### config.mk
export PLATFORM = ihp-sg13g2
export DESIGN_NAME = seq_shift_unit
export DESIGN_NICKNAME = d
export VERILOG_FILES = /design/src/rtl/seq_shift_unit.sv
export SDC_FILE = /design/constraint.sdc
export NUM_CORES = 1
export LEC_CHECK = 0
export ABC_AREA = 0
export BUFFER_PORTS_ARGS = -buffer_cell sg13g2_buf_2
export CAP_MARGIN = 0
export CORE_AREA = 18 18 81 84
export CTS_CLUSTER_SIZE = 8
export DETAILED_ROUTE_END_ITERATION = 16
export DIE_AREA = 0 0 99 102
export HOLD_SLACK_MARGIN = 0.05
export PLACE_DENSITY = 0.68
export REMOVE_ABC_BUFFERS = 1
export SYNTH_ARGS = -nofsm -noshare
export SYNTH_HDL_FRONTEND = slang
export SYNTH_SLANG_ARGS = --single-unit
### constraint.sdc
create_clock -name clk -period 1 [get_ports clk]
set_input_delay 0.3 -clock clk [delete_from_list [all_inputs] [get_ports clk]]
set_output_delay 0.3 -clock clk [all_outputs]
set_load 0.01 [all_outputs]
### src/rtl/seq_shift_unit.sv
// Multi-cycle shift/rotate unit: loads a word on start, then moves it one bit
// per clock for num steps in the selected mode and direction, with a start/busy/done handshake.
module seq_shift_unit #(
    parameter int WIDTH = 8,
    parameter int CNT_W = $clog2(WIDTH)
) (
    input  logic             clk,
    input  logic             rst_n,
    input  logic             start,
    input  logic [WIDTH-1:0] din,
    input  logic [CNT_W-1:0] num,
    input  logic             dir,
    input  logic [1:0]       mode,
    input  logic             sin,
    output logic [WIDTH-1:0] dout,
    output logic             busy,
    output logic             done
);

    typedef enum logic [1:0] {
        ST_IDLE  = 2'b00,
        ST_SHIFT = 2'b01,
        ST_DONE  = 2'b10
    } state_t;

    localparam logic [CNT_W-1:0] CNT_ZERO = {CNT_W{1'b0}};
    localparam logic [CNT_W-1:0] CNT_ONE  = {{(CNT_W-1){1'b0}}, 1'b1};

    state_t             state_q, state_d;
    logic [WIDTH-1:0]   dout_q, dout_d;
    logic [CNT_W-1:0]   count_q, count_d;
    logic               dir_q, dir_d;
    logic [1:0]         mode_q, mode_d;
    logic               busy_q, busy_d;
    logic               done_q, done_d;

    // One 1-bit step; the bit entering at the vacated end depends on mode.
    function automatic logic [WIDTH-1:0] step_once(
        input logic [WIDTH-1:0] val,
        input logic             right,
        input logic [1:0]       md,
        input logic             fill_in
    );
        logic edge_bit;
        if (right) begin
            case (md)
                2'b00:   edge_bit = val[0];
                2'b01:   edge_bit = 1'b0;
                2'b10:   edge_bit = val[WIDTH-1];
                2'b11:   edge_bit = fill_in;
                default: edge_bit = 1'b0;
            endcase
            step_once = {edge_bit, val[WIDTH-1:1]};
        end else begin
            case (md)
                2'b00:   edge_bit = val[WIDTH-1];
                2'b11:   edge_bit = fill_in;
                default: edge_bit = 1'b0;
            endcase
            step_once = {val[WIDTH-2:0], edge_bit};
        end
    endfunction

    // Next-state, datapath and handshake outputs.
    always_comb begin
        state_d = state_q;
        dout_d  = dout_q;
        count_d = count_q;
        dir_d   = dir_q;
        mode_d  = mode_q;
        case (state_q)
            ST_IDLE, ST_DONE: begin
                if (start) begin
                    dout_d  = din;
                    count_d = num;
                    dir_d   = dir;
                    mode_d  = mode;
                    state_d = (num == CNT_ZERO) ? ST_DONE : ST_SHIFT;
                end else begin
                    state_d = ST_IDLE;
                end
            end
            ST_SHIFT: begin
                dout_d  = step_once(dout_q, dir_q, mode_q, sin);
                count_d = count_q - CNT_ONE;
                if (count_q == CNT_ONE) begin
                    state_d = ST_DONE;
                end else begin
                    state_d = ST_SHIFT;
                end
            end
            default: begin
                state_d = ST_IDLE;
            end
        endcase
        busy_d = (state_d == ST_SHIFT);
        done_d = (state_d == ST_DONE);
    end

    // State and output registers; busy/done track the registered state.
    always_ff @(posedge clk or negedge rst_n) begin
        if (!rst_n) begin
            state_q <= ST_IDLE;
            dout_q  <= {WIDTH{1'b0}};
            count_q <= CNT_ZERO;
            dir_q   <= 1'b0;
            mode_q  <= 2'b00;
            busy_q  <= 1'b0;
            done_q  <= 1'b0;
        end else begin
            state_q <= state_d;
            dout_q  <= dout_d;
            count_q <= count_d;
            dir_q   <= dir_d;
            mode_q  <= mode_d;
            busy_q  <= busy_d;
            done_q  <= done_d;
        end
    end

    assign dout = dout_q;
    assign busy = busy_q;
    assign done = done_q;

endmodule
==> results of run 1 <==
[through the flow]
stage / setup slack, ns / instances / setup TNS [ns]
final: 0.09748 / 135 / 0
after global routing: 0.02838 / 135 / 0
after floorplan: -0.01443 / 92 / -0.07210
after CTS: 0.05630 / 135 / 0
after global placement: 0.006131 / 130 / 0
after detailed placement: -0.01861 / 130 / -0.01861
[sequential cells by signal, summed over array words and instances, names as in the netlist]
signal,flops
dout,8
count_q,3
mode_q,2
dir_q,1
done,1
state_q,1
[worst register-to-register path, delay by kind of cell (launching register included)]
family | cells | stage delay [ns]
AOI/OAI and AO/OA | 1 | 0.08
buffers and inverters | 1 | 0.19
DFF | 1 | 0.22
and+or+nand+nor | 2 | 0.26
[power by group]
group	switching, W	internal (W)	total [W]
clock	0.000136	0.0000987	0.000234
combinational	0.000514	0.000604	0.00112
sequential	0.000213	0.00129	0.00150
total	0.000862	0.00199	0.00285
[how the worst min path moves through the flow]
stage / end / cells past startpoint / from / slack (ns)
2_1_floorplan: count_q[2] / 2 / count_q[2] / 0.28
3_3_place_gp: count_q[2] / 2 / count_q[2] / 0.30
3_5_place_dp: count_q[2] / 2 / count_q[2] / 0.31
4_1_cts: count_q[1] / 1 / rst_n / 0.29
5_1_grt: count_q[1] / 1 / rst_n / 0.28
6_report: dir_q / 3 / dir / 0.29
[layer usage]
| metal | vias to the layer above | wire, um | global-route usage |
|---|---|---|---|
| Metal2 | 329 | 1671 | 0.1175 |
| Metal5 | - | 0 | 0 |
| Metal3 | 12 | 1391 | 0.07915 |
| Metal4 | 0 | 55 | 0.001881 |
| Metal1 | 422 | - | - |
[synth_stat cells, types with 2 or more instances]
library cell  instances  share of area
and2_1                2          0.011
inv_1                 5          0.016
mux2_1                2          0.022
nand2b_1              8          0.043
nand2_1               3          0.013
nor3_1                4          0.022
nor2_1                8          0.034
buf_2                 2          0.011
dfrbpq_1             16           0.47
a21oi_1              11          0.059
mux2_2                8          0.095
a22oi_1               2          0.013
nor2b_2               2          0.015
o21ai_1              13          0.070
[logic make-up after synthesis]
kind of cell | Yosys count
AO/OA/AOI/OAI | 29
buffers and inverters | 10
XOR/XNOR | 2
multiplexers | 10
flip-flops | 16
AND/OR/NAND/NOR | 30
[cell type report]
class                   count  area (um2)  share of cell area
inverters                   5       27.22             0.01367
flip-flops and latches     16       783.8              0.3938
repair buffers             38       362.9              0.1823
multi-input cells          71       771.1              0.3874
clock buffers               5       45.36             0.02279
[what timing repair did]
item,in CTS,in global routing
hold buffers,0,0
setup endpoints to repair,0,1
hold endpoints to repair,0,0
gates resized for setup,0,1
==> metrics.txt, run 1 <==
critical path required time around 0.70 ns; dominant register cell in the synthesized netlist dfrbpq_1; gr usage total 0.04871; Post-DRT Antenna Nets 0; drc violations 0; crit-path max cell delay 0.22 ns; row cnt 17; core area 4010 um2; CTS Sinks 16; largest family of logic cells by synthesized area compound AO/OA/AOI/OAI gates; CTS tree done; max-fanout violation count 0; vias 763; Critical Path Start state_q[0]; hpwl dp about 2500 um; H-tree levels 2; I/O pin cnt 28; register area share after synthesis 0.4655; most common cell after layout, fill and taps aside buf_2; post-synthesis register bit count 16; synthesized area 1684 um2; Netlist cell types 25; Slowest-stage cell, CP dfrbpq_1; CP endpoint busy; fmax 1108 MHz; clock latency on the worst-skew pair 0.18 ns; vias in the first global route about 830; Compound-Gate Fraction of Synth Area 0.1670; commonest cells after routing, fill and taps aside 35 x buf_2, 16 x dfrbpq_1, 13 x o21ai_1; design area approximately 2000 um2; depth of the most critical reg-to-reg path 4; slew at the pin with the worst max-slew slack 0.1545 ns; RD Place Congestion 0.4898; Die ar. 10100 um2; postcts setup bufs 0; initial drt markers 73; final hold violations 0; cells after synthesis 97; leak pwr approximately 140 nW; Clock transition at path regs 0.05 ns; power per cell area ~1400 nW/um2; CP arrival 0.60 ns; worst r2r dst dout[4]; Slew Viols, Final 0; Layout area overhead 18.21%; minimum period implied by the final worst setup slack 0.9025 ns; initial antenna violation count 0; critical path's top delay family flip-flops; post-synthesis simple-gate area fraction 0.1573; VDD IR-drop max ~11000 uV; Buffers & Inverters on Critical Path 2; Setup violations, final 0; WL/cell approximately 23 um; RSZ-0062 raised after global routing false; Max Buffers Root-to-Sink 2; die height 102 um; clock root buffer buf_2; # Taps 0; Critical Path Sink Type output port; IO buf count 27; CTS buffer count 5; multiplexer area fraction after synthesis 0.1164; Synth Warn # 1; xor/xnor share of the synthesized area 0.01724; Levels on crit path 2; Core Util, Final 0.4964; overall power 0.002854 W; Min Hold Slack about 0.29 ns; fraction of layout cells with a size suffix above 1 0.3630; final wirelength between 3000 and 4000 um; Syn Area/Cell 17.36 um2; First-pass DRT Iterations 4; Initial Utilization 0.4199; worst-path fanout max 5; FILL cells 243; max_cap viols 0; reg-to-reg slack, setup 0.13 ns; diode count 0; first-pass GRT wire length ~5200 um; origin of the critical flop-to-flop path state_q[0]; GRT overflow 0; Tcrit/Tclk final 0.9025; HP Class in -> reg; Post-DP Area 1943 um2; largest net degree at the start of global routing 9; WS Path Type reg -> out; Die Span X 99 um; Most common cell on crit path buf_2; Slew HR 0.9384; clk_skew 0.004077 ns; Nets 155; crit start category flip-flop; Cell Chain, Critical Path buf_2 > buf_2; status completed; Vias/cell 5.652
Power figures use the tool's default switching activity.
==> run 2, diff against run 1 <==
Settings changed: GPL_TIMING_DRIVEN set to 0.
==> metrics.txt, run 2 (synthesis gave the netlist of run 1 again) <==
status completed; Min Hold Slack 0.2762 ns (-0.01809 ns); fmax 1064 MHz (-4.0%); crit start category flip-flop; drc violations 0 (unchanged); diode count 0 (unchanged); die height 102 um (unchanged); minimum period implied by the final worst setup slack 0.9402 ns (+0.03765 ns); # Taps 0 (unchanged); Slew HR 0.9103 (-0.02807); WL/cell 24.04 um (+4.1%); RD Place Congestion 0.4926 (+0.57%); Setup violations, final 0 (unchanged); initial drt markers 64 (-12%); vias 758 (-0.66%); CTS tree done; hpwl dp 2507 um (+0.38%); critical path required time 1.06 ns (+0.36 ns); power per cell area 1458 nW/um2 (+1.7%); Initial Utilization 0.4199 (unchanged); largest net degree at the start of global routing 9 (unchanged); clock latency on the worst-skew pair 0.18 ns (about the same); row cnt 17 (unchanged); crit-path max cell delay 0.21 ns (about the same); Slowest-stage cell, CP dfrbpq_1; Cell Chain, Critical Path buf_2 > buf_4 > nand3b_1 > a21oi_2 > a21oi_1 > a22oi_1; Clock transition at path regs 0.05 ns (about the same); hold buffers post-CTS 0 (unchanged); storage element area 785.6 um2 (+0.23%); Slew Viols, Final 0 (unchanged); Metal3 Track Usage GR 0.07507 (-0.004088); GRT Max-Usage Layer Metal2; CP arrival 1.00 ns (+0.40 ns); setup ws final 0.05983 ns (-0.03765 ns); fraction of layout cells with a size suffix above 1 0.3939 (+0.03098); clk_skew 0.002468 ns (-0.001609 ns); most common cell after layout, fill and taps aside buf_2; clock root buffer buf_2; I/O pin cnt 28 (unchanged); commonest cells after routing, fill and taps aside 36 x buf_2, 15 x dfrbpq_1, 13 x o21ai_1; Metal2 GRT Util 0.1171 (-0.0004701); max-fanout violation count 0 (unchanged); Core Util, Final 0.4887 (-0.007692); WS Path Type reg -> reg; CTS Sinks 16 (unchanged); First-pass DRT Iterations 4 (unchanged); Critical Path Sink Type flip-flop; GRT overflow 0 (unchanged); Vias/cell 5.742 (+1.6%); Multi-input gate area 776.6 um2 (+0.71%); final wirelength 3173 um (+1.8%); FILL cells 251 (+3.3%); H-tree levels 2 (unchanged); Nets 152 (-1.9%); Metal4 global-route usage 0 (-0.001881); final hold violations 0 (unchanged); max_cap viols 0 (unchanged); vias in the first global route 820 (-0.97%); Max Buffers Root-to-Sink 2 (unchanged); HP Class in -> reg; Layout area overhead 16.38%; overall power 0.002857 W (+0.11%); first-pass GRT wire length 5119 um (-1.7%); Die ar. 10100 um2 (unchanged); slew at the pin with the worst max-slew slack 0.2249 ns (+0.07039 ns); initial antenna violation count 0 (unchanged); max FFs per register 8 (unchanged); IO buf count 27 (unchanged); gr usage total 0.04704 (-0.001669); CTS buffer count 5 (unchanged); dpl ws -0.3834 ns (-0.3648 ns); Tcrit/Tclk final 0.9402 (+0.03765); Die Span X 99 um (unchanged); core area 4010 um2 (unchanged); Post-DRT Antenna Nets 0 (unchanged); VDD IR-drop max 9539 uV (-15%); leak pwr 136.9 nW (+1.1%); worst-path fanout max 8 (+3)
run 2: cell count changes in the layout (fill, tap and decap cells not counted):
cell | before | now
buf_1 | 6 | 2
buf_4 | 0 | 2
buf_8 | 2 | 0
a21oi_1 | 11 | 10
a21oi_2 | 1 | 2
buf_2 | 35 | 36
dfrbpq_1 | 16 | 15
dfrbpq_2 | 0 | 1
run 2: layer usage:
layer / wire (um) / part of all wire
Metal2: 1698 / 0.54
Metal3: 1427 / 0.45
Metal4: 47 / 0.015
Metal5: 0 / 0
run 2: final cells by class:
class,instances,area share
clock buffers,5,0.02315
inverters,5,0.01389
multi-input cells,71,0.3963
flip-flops and latches,16,0.4009
repair buffers,35,0.1657
run 2: through the flow:
step / instances / cell area [um2] / setup TNS [ns]
floorplan: 92 / 1582 / -0.07210
global placement: 119 / 1827 / -1.966
detailed placement: 127 / 1885 / -3.263
CTS: 132 / 1941 / 0
global route: 132 / 1960 / -0.01375
finish: 132 / 1960 / 0
run 2: power by group:
| part | switching, W | total (W) | internal (W) |
|---|---|---|---|
| Combinational | 0.000520 | 0.00112 | 0.000601 |
| Sequential | 0.000207 | 0.00150 | 0.00129 |
| Clock | 0.000138 | 0.000236 | 0.0000987 |
| Total | 0.000865 | 0.00286 | 0.00199 |
run 2: worst paths after layout:
path,slack [ns],cells after the start,start,to
hold / removal,0.28,3,dir,dir_q
setup reg to reg,0.06,6,dir_q,dout[7]
setup / recovery,0.06,6,dir_q,dout[7]
max in group asynchronous,0.16,3,rst_n,dout[3]
hold reg to reg,0.32,2,count_q[2],count_q[2]
min in group asynchronous,0.29,1,rst_n,dout[4]
run 2: worst max-delay path, delay by kind of cell, from the launching register on:
| kind | cells | cell delay, ns |
|---|---|---|
| compound gates | 3 | 0.23 |
| buf+inv | 2 | 0.26 |
| flops | 1 | 0.21 |
| simple gates | 1 | 0.11 |
run 2: what timing repair did:
| item | 4_1_cts | 5_1_grt |
|---|---|---|
| setup buffers | 1 | 0 |
| endpoints found under the setup margin | 12 | 5 |
| cloned | 0 | 0 |
| gates resized for setup | 5 | 4 |
==> run 3, diff against run 2 <==
Settings changed: CORE_AREA 18 18 81 84 to 20 20 83 86, DIE_AREA 0 0 99 102 to 0 0 103 106, SLEW_MARGIN set to 25.
==> metrics.txt, run 3 (synthesis gave the netlist of run 1 again) <==
Seq pwr share 0.525 (about the same); reg-to-reg slack, setup 0.09 ns (+0.03 ns); switching portion of total power 0.3071 (+0.004535); Critical Path Start dir_q; Min Hold Slack 0.2663 ns (-0.009879 ns); H-tree levels 2 (unchanged); die height 106 um (+3.9%); first-pass GRT wire length 5205 um (+1.7%); Clock transition at path regs 0.05 ns (about the same); max-fanout violation count 0 (unchanged); core area 3774 um2 (-5.9%); RSZ-0062 raised after global routing false; crit start category flip-flop; vias 758 (unchanged); Metal2 wire length 1810 um (+6.6%); fmax 1105 MHz (+3.9%); postcts setup bufs 0 (-1); CP arrival 0.97 ns (-0.03 ns); First-pass DRT Iterations 2 (-2); fraction of layout cells with a size suffix above 1 0.3788 (-0.01515); row cnt 16 (-1); I/O pin cnt 28 (unchanged); hold depth 3 (unchanged); Slew HR 0.9003 (-0.01003); Setup violations, final 0 (unchanged); WS Path Type reg -> reg; diode count 0 (unchanged); Die Span X 103 um (+4.0%); largest net degree at the start of global routing 9 (unchanged); CTS tree done; Tcrit/Tclk final 0.9052 (-0.03494); GRT overflow 0 (unchanged); hold buffers post-CTS 0 (unchanged); worst r2r dst dout[7]; max_cap viols 0 (unchanged); depth of the most critical reg-to-reg path 6 (unchanged); clock latency on the worst-skew pair 0.19 ns (about the same); max FFs per register 8 (unchanged); initial antenna violation count 0 (unchanged); Max Buffers Root-to-Sink 2 (unchanged); WL/cell 25.25 um (+5.0%); Critical Path Sink Type flip-flop; Layout area overhead 15.95%; Metal4 WL 21 um (-55%); Nets 152 (unchanged); Psw 0.0008780 W (+1.6%); Clk pwr share 0.085 (+0.002); hpwl dp 2571 um (+2.6%); FILL cells 228 (-9.2%); final wirelength 3333 um (+5.0%); most common cell after layout, fill and taps aside buf_2; Die ar. 10920 um2 (+8.1%); routed wl Metal3 1501 um (+5.2%); # Taps 0 (unchanged); Comb pwr share 0.390 (-0.003); CTS buffer count 5 (unchanged); commonest cells after routing, fill and taps aside 35 x buf_2, 15 x dfrbpq_1, 13 x o21ai_1; RD Place Congestion 0.5130 (+4.1%); leak pwr 123.2 nW (-10%); clock root buffer buf_2; VDD IR-drop max 19800 uV (+110%); drc violations 0 (unchanged); Pint 0.001981 W (-0.60%); vias in the first global route 826 (+0.73%); status completed; power per cell area 1464 nW/um2 (+0.42%); Slew Viols, Final 0 (unchanged); CTS Sinks 16 (unchanged); slew at the pin with the worst max-slew slack 0.2501 ns (+0.02515 ns); gr usage total 0.04518 (-0.001859); Post-DRT Antenna Nets 0 (unchanged); Initial Utilization 0.4462 (+0.02624); CP endpoint dout[7]; HP Class in -> reg; initial drt markers 46 (-28%); final hold violations 0 (unchanged); Core Util, Final 0.5173 (+0.02862); overall power 0.002859 W (about the same); minimum period implied by the final worst setup slack 0.9052 ns (-0.03494 ns); IO buf count 27 (unchanged); origin of the critical flop-to-flop path dir_q; Vias/cell 5.742 (unchanged); critical path required time 1.06 ns (about the same); worst-path fanout max 8 (unchanged); clk_skew 0.002354 ns (-0.0001138 ns)
## run 3: changes by cell type in the layout (fill, tap and decap cells not counted)
| cell | before | now |
|---|---|---|
| a21oi_2 | 2 | 1 |
| buf_1 | 2 | 3 |
| a21oi_1 | 10 | 11 |
| buf_2 | 36 | 35 |
## run 3: critical path, stage by stage (launching register included)
cell      delay (ns)
dfrbpq_1        0.21
buf_4           0.13
buf_4           0.12
nand3b_1        0.09
a21oi_1         0.11
a21oi_1         0.06
a22oi_1         0.07
## run 3: area by class of cell
class,instances,area [um2],area share
Inverter,5,27.22,0.01394
Clock buffer,5,45.36,0.02323
Multi-Input combinational cell,71,771.1,0.3950
Timing Repair Buffer,35,323.0,0.1654
Sequential cell,16,785.6,0.4024
## run 3: repair_timing
action                                  in CTS  in global routing
resized for setup                            2                  6
hold endpoints to repair                     0                  0
endpoints found under the setup margin       2                  5
## run 3: routing by layer
| layer | global-route usage | vias to the layer above | part of all wire |
|---|---|---|---|
| Metal1 | - | 417 | - |
| Metal2 | 0.1172 | 335 | 0.54 |
| Metal3 | 0.07044 | 6 | 0.45 |
| Metal4 | 0 | 0 | 0.0063 |
| Metal5 | 0 | - | 0 |
## run 3: power by group through the flow
stage	registers [W]	logic, W	clock network (W)
after floorplan	0.00152	0.000676	0
after global placement	0.00154	0.000960	0
after detailed placement	0.00151	0.00108	0
after CTS	0.00150	0.00109	0.000246
after global routing	0.00153	0.00125	0.000265
final	0.00150	0.00112	0.000242
## run 3: worst min path at each step
stage	startpoint	endpoint	slack, ns
after floorplan	count_q[2]	count_q[2]	0.28
after global placement	count_q[2]	count_q[2]	0.30
after detailed placement	count_q[2]	count_q[2]	0.30
after CTS	dir	dir_q	0.26
after global routing	dir	dir_q	0.25
final	dir	dir_q	0.27
## run 3: through the flow
stage	setup TNS, ns	std cells	area (um2)	setup WS (ns)
2_1_floorplan	-0.07210	92	1582	-0.01443
5_1_grt	0	132	1952	0.009893
3_3_place_gp	-2.052	119	1827	-0.2241
3_5_place_dp	-1.595	127	1885	-0.1695
4_1_cts	0	132	1934	0.01137
6_report	0	132	1952	0.09477
